## src/rtl/tawas_regfile.sv

```systemverilog
// Tawas dual-slice register file: two banks of eight 32-bit registers. Load
// write-backs that lose the bank write port to the AU wait in a per-bank queue.
module tawas_regfile #(
    parameter int PEND_DEPTH = 2
) (
    input  logic        CLK,
    input  logic        RST,
    input  logic        SLICE,
    input  logic [2:0]  AU_RA_SEL,
    output logic [31:0] AU_RA,
    input  logic [2:0]  AU_RB_SEL,
    output logic [31:0] AU_RB,
    input  logic        AU_RC_VLD,
    input  logic [2:0]  AU_RC_SEL,
    input  logic [31:0] AU_RC,
    input  logic [2:0]  LS_RD_SEL,
    output logic [31:0] LS_RD,
    input  logic        LS_RC_VLD,
    input  logic        LS_RC_SLICE,
    input  logic [2:0]  LS_RC_SEL,
    input  logic [31:0] LS_RC,
    output logic        LS_RC_RDY
);
    localparam int unsigned DEPTH = PEND_DEPTH;
    localparam int unsigned CW    = $clog2(DEPTH + 1);

    logic [31:0]   regs    [2][8];
    logic          q_vld   [2][DEPTH];
    logic [2:0]    q_sel   [2][DEPTH];
    logic [31:0]   q_dat   [2][DEPTH];
    logic [CW-1:0] q_cnt   [2];

    logic          q_vld_n [2][DEPTH];
    logic [2:0]    q_sel_n [2][DEPTH];
    logic [31:0]   q_dat_n [2][DEPTH];
    logic [CW-1:0] q_cnt_n [2];
    logic [CW-1:0] tail    [2];
    logic          wr_en   [2];
    logic [2:0]    wr_sel  [2];
    logic [31:0]   wr_dat  [2];
    logic          bank_au [2];
    logic          bank_ls [2];
    logic          pop     [2];
    logic          direct  [2];
    logic          push    [2];

    assign LS_RC_RDY = (q_cnt[0] < CW'(DEPTH)) && (q_cnt[1] < CW'(DEPTH));

    always_comb begin
        bank_au[0] = AU_RC_VLD &  SLICE;
        bank_au[1] = AU_RC_VLD & ~SLICE;
        bank_ls[0] = LS_RC_VLD & LS_RC_RDY & ~LS_RC_SLICE;
        bank_ls[1] = LS_RC_VLD & LS_RC_RDY &  LS_RC_SLICE;
        for (int unsigned b = 0; b < 2; b++) begin
            pop[b]     = !bank_au[b] && (q_cnt[b] != '0);
            direct[b]  = bank_ls[b] && !bank_au[b] && (q_cnt[b] == '0);
            push[b]    = bank_ls[b] && !direct[b];
            tail[b]    = q_cnt[b] - CW'(pop[b]);
            q_cnt_n[b] = tail[b] + CW'(push[b]);

            // One array write per bank: AU, then queue drain, then direct load.
            wr_en[b]  = 1'b0;
            wr_sel[b] = '0;
            wr_dat[b] = '0;
            if (bank_au[b]) begin
                wr_en[b]  = 1'b1;
                wr_sel[b] = AU_RC_SEL;
                wr_dat[b] = AU_RC;
            end else if (pop[b]) begin
                wr_en[b]  = q_vld[b][0];
                wr_sel[b] = q_sel[b][0];
                wr_dat[b] = q_dat[b][0];
            end else if (direct[b]) begin
                wr_en[b]  = 1'b1;
                wr_sel[b] = LS_RC_SEL;
                wr_dat[b] = LS_RC;
            end

            // Kill is applied to pre-edge entries before the push, so a load
            // pushed alongside a same-index AU write survives.
            for (int unsigned e = 0; e < DEPTH; e++) begin
                int unsigned nxt;
                nxt = (e + 1 < DEPTH) ? e + 1 : e;
                if (pop[b]) begin
                    q_vld_n[b][e] = (e + 1 < DEPTH) && q_vld[b][nxt];
                    q_sel_n[b][e] = q_sel[b][nxt];
                    q_dat_n[b][e] = q_dat[b][nxt];
                end else begin
                    q_vld_n[b][e] = q_vld[b][e] &&
                                    !(bank_au[b] && (q_sel[b][e] == AU_RC_SEL));
                    q_sel_n[b][e] = q_sel[b][e];
                    q_dat_n[b][e] = q_dat[b][e];
                end
                if (push[b] && (CW'(e) == tail[b])) begin
                    q_vld_n[b][e] = 1'b1;
                    q_sel_n[b][e] = LS_RC_SEL;
                    q_dat_n[b][e] = LS_RC;
                end
            end
        end
    end

    // Youngest valid queued entry overrides the array value.
    always_comb begin
        AU_RA = regs[SLICE][AU_RA_SEL];
        AU_RB = regs[SLICE][AU_RB_SEL];
        LS_RD = regs[SLICE][LS_RD_SEL];
        for (int unsigned e = 0; e < DEPTH; e++) begin
            if (q_vld[SLICE][e]) begin
                if (q_sel[SLICE][e] == AU_RA_SEL) AU_RA = q_dat[SLICE][e];
                if (q_sel[SLICE][e] == AU_RB_SEL) AU_RB = q_dat[SLICE][e];
                if (q_sel[SLICE][e] == LS_RD_SEL) LS_RD = q_dat[SLICE][e];
            end
        end
    end

    always_ff @(posedge CLK or posedge RST) begin
        if (RST) begin
            for (int unsigned b = 0; b < 2; b++) begin
                q_cnt[b] <= '0;
                for (int unsigned i = 0; i < 8; i++) regs[b][i] <= '0;
                for (int unsigned e = 0; e < DEPTH; e++) begin
                    q_vld[b][e] <= 1'b0;
                    q_sel[b][e] <= '0;
                    q_dat[b][e] <= '0;
                end
            end
        end else begin
            for (int unsigned b = 0; b < 2; b++) begin
                if (wr_en[b]) regs[b][wr_sel[b]] <= wr_dat[b];
                q_cnt[b] <= q_cnt_n[b];
                for (int unsigned e = 0; e < DEPTH; e++) begin
                    q_vld[b][e] <= q_vld_n[b][e];
                    q_sel[b][e] <= q_sel_n[b][e];
                    q_dat[b][e] <= q_dat_n[b][e];
                end
            end
        end
    end

endmodule
```

## config.mk

```make
export PLATFORM = ihp-sg13g2
export DESIGN_NAME = tawas_regfile
export DESIGN_NICKNAME = d
export VERILOG_FILES = /design/src/rtl/tawas_regfile.sv
export SDC_FILE = /design/constraint.sdc
export NUM_CORES = 2
export LEC_CHECK = 0
export BUFFER_PORTS_ARGS = -buffer_cell sg13g2_buf_2
export CORE_ASPECT_RATIO = 1.4
export CORE_MARGIN = 20
export CORE_UTILIZATION = 40
export CTS_CLUSTER_DIAMETER = 200
export DETAILED_ROUTE_END_ITERATION = 8
export PLACE_DENSITY = 0.56
export SLEW_MARGIN = 20
export SYNTH_ARGS = -nofsm -noshare
export SYNTH_HDL_FRONTEND = slang
export SYNTH_SLANG_ARGS = --single-unit
export TNS_END_PERCENT = 5
```

## constraint.sdc

```tcl
create_clock -name CLK -period 33.4 [get_ports CLK]
set_input_delay 6.68 -clock CLK [delete_from_list [all_inputs] [get_ports CLK]]
set_output_delay 6.68 -clock CLK [all_outputs]
set_load 0.05 [all_outputs]
```

==> results by group <==
Logic synthesis
  • Synth area leader: dfrbpq_1
  • Synth top area cells: dfrbpq_1 42%, mux4_1 17%, mux2_1 6.7%
  • Ys Warns: 1
  • Yosys cell types: 37
  • Synth Net Count: a little over 4000
  • Mapped Cells: 4007
  • #FFs+latches synth: 660
  • Sequential area share after synthesis: 41.7%
  • Mean Syn Cell Area: around 19 sq um
  • Synthesized cell area: between 70000 and 80000 sq um
  • Top cell type's share of synthesized area: a little over two fifths

Die
  • Die Ht: 561 um
  • I/O pin cnt: 182
  • Starting Density: 40.3%
  • Tapcells: 0
  • Rows: between 100 and 150
  • Die X: slightly above 400 um
  • Die area: roughly 230000 sq um
  • Core area: 192000 sq um

Timing
  • Worst Setup Slack, final: 16.69 ns
  • Setup TNS: 0 ns
  • Setup Skew: around 0.024 ns
  • Min cycle time layout: roughly 17 ns
  • RSZ-0062 raised after global routing: false
  • Final Setup Violations: 0
  • Final hold vios: 0
  • Worst slew margin: 51.7%
  • Final max-slew violation count: 0
  • Max-fanout violation count: 1
  • Actual slew at the worst max-slew pin: about 1.2 ns
  • FMAX: 59.8 MHz
  • Fin crit share: roughly half

Clock network
  • Post-CTS Setup Inserts: 0
  • Hold buffers post-CTS: 0
  • CTS max path bufs: 3
  • Clock transition at path regs: approximately 0.030 ns
  • Root buffer cell: buf_16
  • Post_cts resized: 0
  • TritonCTS Sinks: between 600 and 700
  • Depth of the CTS H-tree: 4
  • Num CTS Buffers: 100
  • Worst skew pair latency: about 0.37 ns
  • CTS tree: done

GRT
  • Global route overflow: 0
  • First-pass GRT wire length: just under 300 mm
  • Vias in the first global route: around 34000
  • Initial antenna violation count: 1
  • Largest net degree at the start of global routing: 17
  • GR Util Metal3: 18.6%
  • Metal4 usage: less than 1%
  • Tot GR Track Use: about 12%
  • Metal2 usage: roughly 28%
  • Busiest layer in global routing: Metal2

Setup path
  • CP required: about 27 ns
  • Worst setup EP type: output port
  • CP arrival: roughly 10 ns
  • Crit path max fanout: 8
  • Worst Path Class, Setup: input port to output port
  • Worst reg2reg path depth: 9
  • R2R Path End: regs[267]
  • Worst R2R Start: q_vld[3]
  • Worst R2R Setup Slack: between 20 and 30 ns
  • Critical Path Source Type: input port

Layout
  • Most frequent cells in the layout: 660 x dfrbpq_1, 573 x buf_1, 450 x o21ai_1, 412 x nand2_1, 353 x mux4_1
  • Layout cell share with drive strength beyond 1: under 10%
  • Area delta synth->final: 5.30%
  • Fill cells: ~11000
  • Final Core Density: 42.4%
  • Most common cell after layout, fill and taps aside: dfrbpq_1
  • ANT cells: 0
  • Final #Nets: approximately 4400
  • Sequential Area: between 30000 and 40000 sq um
  • Area of the multi-input gates: about 38000 sq um

Placed design
  • GPL Wtd Cong: 0.527
  • # port buffers: between 150 and 200
  • Place WS: around 17 ns
  • Detailed Place HPWL: ~160 mm

Pwr
  • Net Switching: ~0.0011 W
  • Leakage: ~7500 nW
  • Peak supply drop: about 970 uV
  • Switch share: 29.9%
  • Comb power frac: between 20 and 30%
  • Flop pwr share: roughly half
  • Clk pwr share: 21.3%
  • Power per cell area: about 44 nW/um^2
  • Int Power: between 0.002 and 0.0025 W

Route
  • DRT antenna net count: 0
  • DRC Markers: 0
  • 1st-pass router iterations: 5
  • Post-DR vias/cell: around 8.0
  • DRT Wirelength: 210 mm
  • Total number of vias: ~35000
  • Routed len/inst: slightly below 50 um
  • 1st-iter DRT viols: roughly 2600

Run
  • Max-cap viol count: 0

Run status
  • Failing checks: fanout limit
  • Status: complete, but fails checks

Hold path
  • HP Start: regs[101]
  • Hold Crit Depth: 2
  • Hold crit path type: register to register
  • Worst Hold End: regs[101]
==> layer usage <==
layer	routed length [um]	vias up
Metal3	94000	1448
Metal4	12800	62
Metal2	102000	17200
Metal5	822	-
Metal1	-	16200
==> how the worst max path moves through the flow <==
| stage | from | to | slack (ns) | cells after the start |
|---|---|---|---|---|
| 6_report | SLICE | LS_RD[21] | 16.69 | 17 |
| 5_1_grt | SLICE | AU_RA[21] | 16.41 | 17 |
| 4_1_cts | SLICE | LS_RD[21] | 16.73 | 17 |
| 3_5_place_dp | SLICE | LS_RD[21] | 16.73 | 17 |
| 3_3_place_gp | SLICE | AU_RA[21] | 16.81 | 17 |
| 2_1_floorplan | RST | q_cnt[0] | 15.44 | 1 |
==> state kept, by name (all words and copies together) (netlist names) <==
name   count
q_dat    128
q_vld      4
q_cnt      4
q_sel     12
regs     512
==> cell type report <==
| type | instances | share of cell area (%) |
|---|---|---|
| clock buffer | 113 | 6.28 |
| multi-input combinational | 2739 | 46.3 |
| clock inverter | 1 | 0.0133 |
| sequential | 660 | 39.6 |
| inverter | 92 | 0.629 |
| timing repair buffer | 754 | 7.11 |
==> stage by stage <==
step                hold slack [ns]  instances  cell area [sq um]  power [W]
CTS                           0.292       4359              81600    0.00353
global placement              0.279       4245              76500    0.00277
finish                        0.301       4359              81600    0.00355
global route                  0.301       4359              81600    0.00368
detailed placement            0.285       4245              76500    0.00278
floorplan                     0.270       4007              77500    0.00253
==> Yosys cell counts <==
master,number
a21o_1,12
a21oi_1,292
a21oi_2,3
a221oi_1,96
a22oi_1,200
and2_1,104
and3_1,45
and4_1,1
buf_1,129
buf_16,15
buf_2,184
buf_4,98
buf_8,90
dfrbpq_1,660
inv_1,89
inv_2,1
inv_4,2
mux2_1,285
mux2_2,2
mux4_1,353
nand2_1,412
nand2_2,13
nand2b_1,16
nand3_1,21
nand3b_1,2
nand4_1,15
nor2_1,294
nor2b_1,38
nor2b_2,1
nor3_1,32
nor3_2,2
nor4_1,4
nor4_2,2
o21ai_1,450
or2_1,11
or4_1,2
xnor2_1,31
==> logic make-up after synthesis <==
| kind of cell | synth area share, % |
|---|---|
| mux | 24.1 |
| flops | 41.7 |
| simple gates | 10.6 |
| xor+xnor | 0.581 |
| buf+inv | 9.48 |
| compound gates | 13.5 |
==> power groups by stage <==
stage | Clock, W | Sequential (W) | Combinational [W]
after CTS | 0.000750 | 0.00176 | 0.00102
after floorplan | 0 | 0.00173 | 0.000797
final | 0.000756 | 0.00177 | 0.00103
after global routing | 0.000778 | 0.00180 | 0.00110
after global placement | 0 | 0.00177 | 0.00100
after detailed placement | 0 | 0.00177 | 0.00101
==> worst max-delay path: stages <==
cell and delay (ns):
buf_2 0.10, buf_1 0.24, buf_1 0.29, buf_1 0.17
buf_1 0.25, buf_1 0.23, buf_1 0.25, buf_1 0.27
buf_1 0.22, buf_1 0.20, buf_1 0.22, buf_1 0.22
nor2b_1 0.15, a22oi_1 0.12, o21ai_1 0.14, o21ai_1 0.10
buf_2 0.16
No activity file was read; power rests on OpenSTA's default activity.
